### config.mk
export PLATFORM = asap7
export DESIGN_NAME = read_hazard_scoreboard
export DESIGN_NICKNAME = d
export VERILOG_FILES = /design/src/rtl/read_hazard_scoreboard.sv
export SDC_FILE = /design/constraint.sdc
export NUM_CORES = 1
export LEC_CHECK = 0
export ABC_AREA = 1
export BUFFER_PORTS_ARGS = -buffer_cell BUFx2_ASAP7_75t_R
export CORE_MARGIN = 1
export CORE_UTILIZATION = 55
export CORNER = WC
export DETAILED_ROUTE_END_ITERATION = 8
export GPL_TIMING_DRIVEN = 0
export PLACE_DENSITY = 0.86
export RECOVER_POWER = 100
export SLEW_MARGIN = 30
export SYNTH_ARGS = -nofsm -noshare
export SYNTH_HDL_FRONTEND = slang
export SYNTH_SLANG_ARGS = --single-unit
### constraint.sdc
# times in ps, capacitances in fF
create_clock -name clk -period 850 [get_ports clk]
set_input_delay 42.5 -clock clk [delete_from_list [all_inputs] [get_ports clk]]
set_output_delay 42.5 -clock clk [all_outputs]
set_load 3 [all_outputs]
### src/rtl/read_hazard_scoreboard.sv
// Per-register pending-write scoreboard gating the Read stage: counts in-flight writers per GPR.
// Optional macro SCOREBOARD_WB_BYPASS_EN lets a same-cycle retiring writeback clear a source hazard.
module read_hazard_scoreboard #(
    parameter int NUM_REGS  = 16,
    parameter int REG_IDX_W = 4,
    parameter int CNT_W     = 2
) (
    input  logic                 clk,
    input  logic                 reset,
    input  logic                 readValidIn,
    input  logic                 stallIn,
    input  logic                 wbStallIn,
    input  logic [REG_IDX_W-1:0] sourceReg1In,
    input  logic                 sourceReg1ValidIn,
    input  logic [REG_IDX_W-1:0] sourceReg2In,
    input  logic                 sourceReg2ValidIn,
    input  logic [REG_IDX_W-1:0] destRegIn,
    input  logic                 destRegValidIn,
    input  logic [REG_IDX_W-1:0] destRegisterSpecialIn,
    input  logic                 destRegisterSpecialValidIn,
    input  logic                 wbValidIn,
    input  logic [REG_IDX_W-1:0] wbRegIn,
    input  logic                 wbSpecialValidIn,
    input  logic [REG_IDX_W-1:0] wbSpecialRegIn,
    input  logic                 flushIn,
    output logic                 canReadOut,
    output logic                 hazardStallOut,
    output logic [NUM_REGS-1:0]  pendingMaskOut,
    output logic                 busyOut,
    output logic                 underflowErrOut,
    output logic [31:0]          hazardCycleCountOut
);

    localparam logic [CNT_W-1:0] CNT_MAX = '1;

    logic [CNT_W-1:0]    cnt_q [NUM_REGS];
    logic [CNT_W-1:0]    cnt_d [NUM_REGS];
    logic [NUM_REGS-1:0] mask_q, mask_d;
    logic                err_q, err_d;
    logic [31:0]         hcnt_q, hcnt_d;

    logic [NUM_REGS-1:0] wb_dec;
    logic [NUM_REGS-1:0] issue_inc;
    logic [NUM_REGS-1:0] src_blk;
    logic [NUM_REGS-1:0] dst_sat;
    logic                hazard;
    logic                req_ok;
    logic                grant;

    // Per-register decode of retirements, source blocking and destination saturation.
    always_comb begin
        wb_dec  = '0;
        src_blk = '0;
        dst_sat = '0;
        for (int r = 0; r < NUM_REGS; r++) begin
            wb_dec[r] = !flushIn &&
                        ((wbValidIn        && (wbRegIn        == r[REG_IDX_W-1:0])) ||
                         (wbSpecialValidIn && (wbSpecialRegIn == r[REG_IDX_W-1:0])));
`ifdef SCOREBOARD_WB_BYPASS_EN
            src_blk[r] = (cnt_q[r] != '0) &&
                         !((cnt_q[r] == CNT_W'(1)) && wb_dec[r]);
`else
            src_blk[r] = (cnt_q[r] != '0);
`endif
            dst_sat[r] = (cnt_q[r] == CNT_MAX);
        end
    end

    // Read handshake: readValidIn offers an instruction; canReadOut is the grant and the
    // instruction is consumed (and its destinations counted) only in a cycle where both are high.
    always_comb begin
        hazard = (sourceReg1ValidIn          && src_blk[sourceReg1In]) ||
                 (sourceReg2ValidIn          && src_blk[sourceReg2In]) ||
                 (destRegValidIn             && dst_sat[destRegIn])    ||
                 (destRegisterSpecialValidIn && dst_sat[destRegisterSpecialIn]);
        req_ok = readValidIn && !stallIn && !wbStallIn && !flushIn;
        grant  = req_ok && !hazard;
    end

    assign canReadOut     = grant;
    assign hazardStallOut = req_ok && hazard;

    always_comb begin
        issue_inc = '0;
        for (int r = 0; r < NUM_REGS; r++) begin
            issue_inc[r] = grant &&
                           ((destRegValidIn && (destRegIn == r[REG_IDX_W-1:0])) ||
                            (destRegisterSpecialValidIn &&
                             (destRegisterSpecialIn == r[REG_IDX_W-1:0])));
        end
    end

    always_comb begin
        err_d  = err_q;
        mask_d = '0;
        for (int r = 0; r < NUM_REGS; r++) begin
            cnt_d[r] = cnt_q[r];
            if (flushIn) begin
                cnt_d[r] = '0;
            end else if (wb_dec[r] && (cnt_q[r] == '0)) begin
                // Retiring a register nobody is waiting on: flag it, never wrap.
                err_d    = 1'b1;
                cnt_d[r] = issue_inc[r] ? CNT_W'(1) : '0;
            end else if (issue_inc[r] && !wb_dec[r]) begin
                cnt_d[r] = cnt_q[r] + CNT_W'(1);
            end else if (wb_dec[r] && !issue_inc[r]) begin
                cnt_d[r] = cnt_q[r] - CNT_W'(1);
            end
            mask_d[r] = (cnt_d[r] != '0);
        end
        hcnt_d = hcnt_q;
        if (hazardStallOut && (hcnt_q != 32'hFFFF_FFFF)) begin
            hcnt_d = hcnt_q + 32'd1;
        end
    end

    always_ff @(posedge clk) begin
        if (reset) begin
            for (int r = 0; r < NUM_REGS; r++) begin
                cnt_q[r] <= '0;
            end
            mask_q <= '0;
            err_q  <= 1'b0;
            hcnt_q <= '0;
        end else begin
            for (int r = 0; r < NUM_REGS; r++) begin
                cnt_q[r] <= cnt_d[r];
            end
            mask_q <= mask_d;
            err_q  <= err_d;
            hcnt_q <= hcnt_d;
        end
    end

    assign pendingMaskOut      = mask_q;
    assign busyOut             = |mask_q;
    assign underflowErrOut     = err_q;
    assign hazardCycleCountOut = hcnt_q;

endmodule
==> flow_summary.toml, run 1 <==
[sta]
fin_crit_ps = 712
worst_pin_slew_ps = 165
drv_slew = 0
fin_crit_sh = 0.837
setup-tns-final_ps = 0
hold_viol = 0
clock_skew_ps = 8.42
setup_viol_count_final = 0
hold_ws_ps = 17.3
fmax_mhz = 1410
rsz0062_at_grt = "no"
maxSlewHeadroom = 0.483

[worst_setup_path]
cp-start-kind = "flip-flop"
critPathKind = "reg2out"
worst_ep_arrival_time_ps = 669
r2r_slack_ps = 197
reg2reg_to = "hazardCycleCountOut[22]$_SDFFE_PP0P_"
path_max_fanout = 10
end_kind = "output port"
rr_worst_depth = 13
reg2reg_from = "cnt_q[0][4]$_SDFF_PP0_"
timing.critical_path.required_ps = 808

[hold_path]
hold_depth = 4
worstHoldStart = "reset"
hold_class = "in2reg"
min_to = "hazardCycleCountOut[22]$_SDFFE_PP0P_"

[cts]
clkLatencyLatePin_ps = 99
cts_buffer_depth = 2
cts_root_buf = "BUFx4"
ctsResizeCount = 0
cts.sinks = 81
cts_tree = "built"
htreeDepth = 3
cts_made_buffers = 9
clk_pin_slew_worst_paths_ps = 44

[grt]
grt_pass1_vias = 6800
grt_max_degree = 16
grt.total_usage = 0.110
grt_pass1_wl_um = 3210
overflow = 0

[power]
total_leakage_power_nw = 1340
pwr-share-seq = 0.493
irDropWorstVdd_mv = 0.704
power_uw = 181
p_int_uw = 127
power_frac_comb = 0.152
switching_share = 0.290
switchingPower_uw = 52.4
p_clk_frac = 0.355
p_per_area_nw_per_um2 = 1740

[synthesis]
yosys_warnings = 1
yosys.area.top_type = "DFFHQNx1"
syn_nets = 870
synth_top_area_frac = 0.252
postSynthCellCount = 834
synth_ff_type = "DFFHQNx1"
synth_area_per_cell_um2 = 0.112
ys_ff_latch = 81
yosysSeqAreaShare = 0.252
synthArstFlopShare = 0
syn_area_um2 = 93.6
synth_area_leaders = "DFFHQNx1, OAI21x1, NAND2x1"
synth_cell_types = 33

[floorplanning]
die_w_um = 15.0
die_area_um2 = 226
die_h_um = 15.0
rows = 48
initial_utilization = 0.555
coreArea_um2 = 169
ios = 88

[placement]
port_buffers = 84
dp_hpwl_um = 1680
gp_congestion = 0.617

[finish]
final_common_cell = "INVx1"
area_growth_pct = 10.9
nets = 966
insertedDiodeCount = 0
mostFrequentLayoutCells = "INVx1, NAND2x1, BUFx2"
drive_gt1_frac = 0.232

[drt]
routed.top_layer = "M5"
wl_um = 2040
wl_m3_um = 974
dr.pass1.iters = 4
vias = 7459
wl_m2_um = 742
drt-initial-drc-count = 210
avgViaCountPerCell = 7.23
m4_wirelength_um = 256
drcViolationCount = 0
ant_nets = 0
avgRoutedWirePerCell_um = 1.98

[run]
maxCapViolCount = 0

[status]
outcome = "finished, final reports clean"
[final cells by class]
| class | instances | area (um2) |
|---|---|---|
| Inverter | 137 | 6.11 |
| Buffer | 28 | 2.42 |
| Multi-Input combinational cell | 588 | 60.4 |
| Timing Repair Buffer | 85 | 6.20 |
| Clock inverter | 5 | 0.744 |
| Sequential cell | 81 | 23.6 |
| Tap cell | 96 | 2.80 |
| Clock buffer | 11 | 1.47 |
| Fill cell | 920 | 64.9 |
[cells by family after synthesis]
kind of cell / synth area share
XOR/XNOR: 0.0137
AND/OR/NAND/NOR: 0.372
flip-flops: 0.252
buffers and inverters: 0.0977
AO/OA/AOI/OAI: 0.264
[layer usage]
metal  vias up  track usage
M7           -            0
M4          82       0.0280
M2        3892        0.255
M5           0       0.0317
M6           0            0
M1        2951            -
M3         534        0.220
[critical path, cell delays in order (launching register included)]
cell and delay (ps):
DFFHQNx1 124, NOR2x1 52, NAND2x1 33, NAND2x1 19, OAI21x1 22, NAND2x1 18
OAI21x1 26, OAI21x1 34, NOR3x1 28, BUFx2 69, BUFx2 85, BUFx2 56
[synthesized netlist by cell type, types with 14 or more instances]
master	count
INVx1	126
NAND2x1	108
NOR2x1	85
OAI21x1	85
DFFHQNx1	81
AND3x1	44
AO21x1	43
AND2x2	39
AOI21x1	37
AO32x1	30
NAND3x1	26
OA21x2	14
OR2x2	14
[stage by stage]
stage | instance area, um2 | setup slack (ps) | std cells | utilization
floorplan | 93.6 | 332 | 834 | -
global placement | 103 | 271 | 1014 | 0.608
detailed placement | 103 | 265 | 1014 | 0.608
CTS | 105 | 217 | 1031 | 0.621
global route | 104 | 116 | 1031 | 0.615
finish | 104 | 138 | 1031 | 0.615
[power groups by stage]
stage	Combinational, mW	Clock (mW)	Sequential [mW]
5_1_grt	0.0284	0.0671	0.0891
6_report	0.0274	0.0642	0.0891
3_3_place_gp	0.0273	0	0.0930
2_1_floorplan	0.0207	0	0.0930
4_1_cts	0.0276	0.0646	0.0891
3_5_place_dp	0.0275	0	0.0930
[flip-flops by register name (all words and copies together) (netlist names)]
name / cells
cnt_q: 32
hazardCycleCountOut: 32
pendingMaskOut: 16
underflowErrOut: 1
[timing repair]
| action | 4_1_cts | 5_1_grt |
|---|---|---|
| setup buffers | 0 | 0 |
| endpoints found under the hold margin | 3 | 0 |
| hold buffers | 1 | 0 |
[worst max path at each step]
| stage | cells past startpoint | start | end | slack [ps] |
|---|---|---|---|---|
| global placement | 13 | cnt_q[0][13]$_SDFF_PP0_ | hazardCycleCountOut[22]$_SDFFE_PP0P_ | 271 |
| detailed placement | 13 | cnt_q[0][4]$_SDFF_PP0_ | hazardCycleCountOut[22]$_SDFFE_PP0P_ | 265 |
| global route | 11 | cnt_q[0][4]$_SDFF_PP0_ | canReadOut | 116 |
| finish | 11 | cnt_q[0][4]$_SDFF_PP0_ | canReadOut | 138 |
| CTS | 11 | cnt_q[0][4]$_SDFF_PP0_ | canReadOut | 217 |
| floorplan | 12 | hazardCycleCountOut[2]$_SDFFE_PP0P_ | hazardCycleCountOut[22]$_SDFFE_PP0P_ | 332 |
(Power assumes the default switching activity.)
==> run 2, diff against run 1 <==
--- a/config.mk
+++ b/config.mk
@@ -5,10 +5,10 @@
 export SDC_FILE = /design/constraint.sdc
 export NUM_CORES = 1
 export LEC_CHECK = 0
-export ABC_AREA = 1
+export ABC_AREA = 0
 export BUFFER_PORTS_ARGS = -buffer_cell BUFx2_ASAP7_75t_R
 export CORE_MARGIN = 1
-export CORE_UTILIZATION = 55
+export CORE_UTILIZATION = 53
 export CORNER = WC
 export DETAILED_ROUTE_END_ITERATION = 8
 export GPL_TIMING_DRIVEN = 0
==> constraint.sdc (replaced) <==
# times in ps, capacitances in fF
create_clock -name clk -period 650 [get_ports clk]
set_input_delay 32.5 -clock clk [delete_from_list [all_inputs] [get_ports clk]]
set_output_delay 32.5 -clock clk [all_outputs]
set_load 3 [all_outputs]
==> flow_summary.toml, run 2 <==
[power]
switchingPower_uw = 67.5
power_uw = 241
p_int_uw = 172
p_clk_frac = 0.368
total_leakage_power_nw = 1470
p_per_area_nw_per_um2 = 2380
power_frac_comb = 0.151
switching_share = 0.280
irDropWorstVdd_mv = 1.13
pwr-share-seq = 0.481

[synthesis]
synth.most_common_cell = "INVx1"
synth_cell_types = 36
yosys.area.top_type = "DFFHQNx1"
yosys-top-cells-count = "INVx1, DFFHQNx1, AND2x2, BUFx2, AND3x1"
syn_nets = 792
yosysSeqAreaShare = 0.272
yosys_warnings = 1
synth_area_per_cell_um2 = 0.115
synthArstFlopShare = 0
postSynthCellCount = 756
synth_ff_type = "DFFHQNx1"
synth_area_leaders = "DFFHQNx1, AND2x2, INVx1"
ys_ff_latch = 81
synth_top_area_frac = 0.272
syn_area_um2 = 87.0

[finish]
final_common_cell = "BUFx2"
mostFrequentLayoutCells = "BUFx2, INVx1, DFFHQNx1"
fin_area_um2 = 101
final_cells = 986
nets = 923
drive_gt1_frac = 0.417
area_growth_pct = 16.3
utilization = 0.625
insertedDiodeCount = 0

[worst_setup_path]
critPathKind = "reg2reg"
worst_ep_arrival_time_ps = 737
cp-start-kind = "flip-flop"
timing.critical_path.required_ps = 747
path_max_fanout = 7
end_kind = "flip-flop"

[cts]
cts_root_buf = "BUFx4"
cts_tree = "built"
htreeDepth = 3
cts_buffer_depth = 2
clkLatencyLatePin_ps = 98
cts_made_buffers = 9
cts.sinks = 81
clk_pin_slew_worst_paths_ps = 42

[drt]
avgRoutedWirePerCell_um = 2.16
drcViolationCount = 0
vias = 7798
wl_um = 2130
avgViaCountPerCell = 7.91
dr.pass1.iters = 4
ant_nets = 0
drt-initial-drc-count = 171

[status]
outcome = "finished, final reports clean"

[sta]
worst_pin_slew_ps = 105
maxSlewHeadroom = 0.673
layout_setup_ws_ps = 10.4
fmax_mhz = 1560
drv_slew = 0
fin_crit_ps = 640
fin_crit_sh = 0.984
hold_ws_ps = 3.88
hold_viol = 0
setup_viol_count_final = 0
setup-tns-final_ps = 0
clock_skew_ps = 7.00

[floorplanning]
rows = 47
die_w_um = 14.8
die_area_um2 = 219
die_h_um = 14.8
initial_utilization = 0.538
coreArea_um2 = 162
ios = 88

[placement]
dp_hpwl_um = 1600
preCtsSetupSlack_ps = -42.6
dpl_cell_area_um2 = 95.4
port_buffers = 78
gp_congestion = 0.622
placed_cells = 928

[grt]
grt.total_usage = 0.116
grt_pass1_wl_um = 3220
overflow = 0
grt_max_degree = 16
grt_pass1_vias = 6687

[run]
maxCapViolCount = 0

[hold_path]
hold_class = "in2reg"
==> run 2: worst paths after layout <==
check                                             from                                   end  slack [ps]  cells after the start
setup / recovery   hazardCycleCountOut[6]$_SDFFE_PP0P_  hazardCycleCountOut[24]$_SDFFE_PP0P_          10                     10
hold / removal                                   reset  hazardCycleCountOut[27]$_SDFFE_PP0P_           4                      4
setup reg to reg   hazardCycleCountOut[6]$_SDFFE_PP0P_  hazardCycleCountOut[24]$_SDFFE_PP0P_          10                     10
hold reg to reg   hazardCycleCountOut[27]$_SDFFE_PP0P_  hazardCycleCountOut[27]$_SDFFE_PP0P_          86                      1
==> run 2: logic make-up after synthesis <==
logic type | count (synthesis) | synth area share
compound gates | 195 | 0.277
xor+xnor | 12 | 0.0221
buf+inv | 168 | 0.111
flops | 81 | 0.272
simple gates | 300 | 0.318
==> run 2: layer usage <==
layer	part of all wire	wire length (um)	vias up	track usage
M5	0.039	83	4	0.0352
M4	0.16	347	107	0.0334
M6	0	0	0	0
M2	0.34	722	3968	0.274
M7	0	0	-	0
M1	-	-	2984	-
M3	0.46	974	735	0.223
==> run 2: critical path, cell delays in order, from the launching register on <==
cell and delay (ps):
DFFHQNx1 88, OR4x1 73, OR3x2 73, OR3x2 68, OR4x2 85, NOR2x2 27
AOI221x1 52, BUFx3 54, AO21x1 33, OA211x2 51, BUFx2 30
==> run 2: timing repair <==
| action | CTS | global route |
|---|---|---|
| pin swaps | 2 | 2 |
| setup endpoints to repair | 34 | 22 |
| hold endpoints to repair | 4 | 0 |
| gates resized for setup | 2 | 12 |
| setup buffers | 11 | 28 |
| hold buffers | 2 | 0 |
| gates cloned | 0 | 1 |
==> run 2: area by class of cell <==
| cell class | count | area (um2) |
|---|---|---|
| Inverter | 105 | 4.59 |
| Clock buffer | 12 | 1.68 |
| Timing Repair Buffer | 120 | 8.78 |
| Tap cell | 94 | 2.74 |
| Fill cell | 834 | 60.6 |
| Multi-Input combinational cell | 507 | 53.7 |
| Sequential cell | 81 | 23.6 |
| Buffer | 63 | 5.37 |
| Clock inverter | 4 | 0.685 |
==> run 2: power groups by stage <==
stage / combinational (mW) / clock (mW) / sequential [mW]
finish: 0.0364 / 0.0886 / 0.116
global route: 0.0378 / 0.0925 / 0.116
CTS: 0.0348 / 0.0891 / 0.116
detailed placement: 0.0340 / 0 / 0.121
global placement: 0.0339 / 0 / 0.121
floorplan: 0.0254 / 0 / 0.121
==> run 3, diff against run 2 <==
--- a/config.mk
+++ b/config.mk
@@ -12,7 +12,7 @@
 export CORNER = WC
 export DETAILED_ROUTE_END_ITERATION = 8
 export GPL_TIMING_DRIVEN = 0
-export PLACE_DENSITY = 0.86
+export PLACE_DENSITY_LB_ADDON = 0.12
 export RECOVER_POWER = 100
 export SLEW_MARGIN = 30
 export SYNTH_ARGS = -nofsm -noshare
==> flow_summary.toml, run 3 (synthesized netlist as in run 2, its figures left out) <==
[status]
outcome = "finished, final reports clean"

[drt]
drt-initial-drc-count = 243
ant_nets = 0
avgViaCountPerCell = 8.00
vias = 7844
wl_um = 2270
drcViolationCount = 0
avgRoutedWirePerCell_um = 2.32
dr.pass1.iters = 4

[sta]
fin_crit_sh = 0.987
setup-tns-final_ps = 0
hold_viol = 0
worst_pin_slew_ps = 107
clock_skew_ps = 7.69
fin_crit_ps = 641
setup_viol_count_final = 0
maxSlewHeadroom = 0.667
layout_setup_ws_ps = 8.57
drv_slew = 0
hold_ws_ps = 6.58
fmax_mhz = 1560

[power]
total_leakage_power_nw = 1450
power_uw = 240
irDropWorstVdd_mv = 0.888
p_per_area_nw_per_um2 = 2390

[finish]
final_common_cell = "BUFx2"
final_cells = 980
insertedDiodeCount = 0
nets = 917
multi_input_area_um2 = 53.7
utilization = 0.621
drive_gt1_frac = 0.414
area_growth_pct = 15.4
mostFrequentLayoutCells = "BUFx2, INVx1, DFFHQNx1"
fill_cells = 903
regArea_um2 = 23.6
fin_area_um2 = 100

[grt]
overflow = 0
grt_max_degree = 15
top_usage_layer = "M2"
grt.m4_usage = 0.0391
use_m3 = 0.244
m2_usage = 0.298
grt_pass1_vias = 6897
grt.total_usage = 0.125
grt_pass1_wl_um = 3440

[run]
maxCapViolCount = 0

[cts]
cts_made_buffers = 9
htreeDepth = 3
cts_root_buf = "BUFx4"
cts_buffer_depth = 2
clk_pin_slew_worst_paths_ps = 42
cts_tree = "built"
cts.sinks = 81
clkLatencyLatePin_ps = 96

[worst_setup_path]
worst_ep_arrival_time_ps = 736
path_max_fanout = 8
critPathKind = "reg2reg"
end_kind = "flip-flop"
cp-start-kind = "flip-flop"
timing.critical_path.required_ps = 744

[floorplanning]
ios = 88
coreArea_um2 = 162
die_h_um = 14.8
rows = 47
initial_utilization = 0.538
die_area_um2 = 219
die_w_um = 14.8

[placement]
dpl_cell_area_um2 = 95.4
placed_cells = 928
gp_congestion = 0.618
dp_hpwl_um = 1750
port_buffers = 78
preCtsSetupSlack_ps = -50.6

[hold_path]
hold_class = "in2reg"
-- run 3: changes by cell type in the layout (fill, tap and decap cells not counted), sizes merged --
cell     delta
BUF         -5
CKINVDC     -1
-- run 3: worst paths after layout --
check / from / end / slack (ps) / depth (start not counted)
max: cnt_q[1][13]$_SDFF_PP0_ / hazardCycleCountOut[1]$_SDFFE_PP0P_ / 9 / 12
min: reset / hazardCycleCountOut[27]$_SDFFE_PP0P_ / 7 / 4
min reg2reg: hazardCycleCountOut[27]$_SDFFE_PP0P_ / hazardCycleCountOut[27]$_SDFFE_PP0P_ / 88 / 1
max reg2reg: cnt_q[1][13]$_SDFF_PP0_ / hazardCycleCountOut[1]$_SDFFE_PP0P_ / 9 / 12
-- run 3: power breakdown --
| part | total [mW] | internal (mW) | switching [mW] |
|---|---|---|---|
| logic | 0.0371 | 0.0139 | 0.0220 |
| clock network | 0.0866 | 0.0435 | 0.0431 |
| registers | 0.116 | 0.116 | 0.000108 |
-- run 3: metal layers --
| metal | routed length (um) | up-vias |
|---|---|---|
| M1 | - | 2972 |
| M2 | 831 | 4108 |
| M3 | 1040 | 680 |
| M4 | 328 | 84 |
| M5 | 71 | 0 |
| M6 | 0 | 0 |
| M7 | 0 | - |
-- run 3: layout make-up --
class,instances,area share
multi-input combinational,507,0.535
sequential,81,0.235
timing repair buffer,114,0.0831
buffer,63,0.0523
inverter,105,0.0458
tap,94,0.0273
clock buffer,13,0.0179
clock inverter,3,0.00320
-- run 3: timing repair --
action                     CTS  global route
setup buffers               15            19
setup endpoints to repair   34            29
resized for setup            2             8
hold buffers                 2             0
hold endpoints to repair     4             0
pin swaps                    2             2
-- run 3: critical path, stage by stage (launching register included) --
cell	delay (ps)
DFFHQNx1	112
AND2x2	55
AOI211x1	28
OA33x2	66
AND4x1	31
AOI221x1	47
BUFx3	55
BUFx2	34
AOI221x1	44
BUFx6f	49
AO21x1	32
OA211x2	53
BUFx2	31
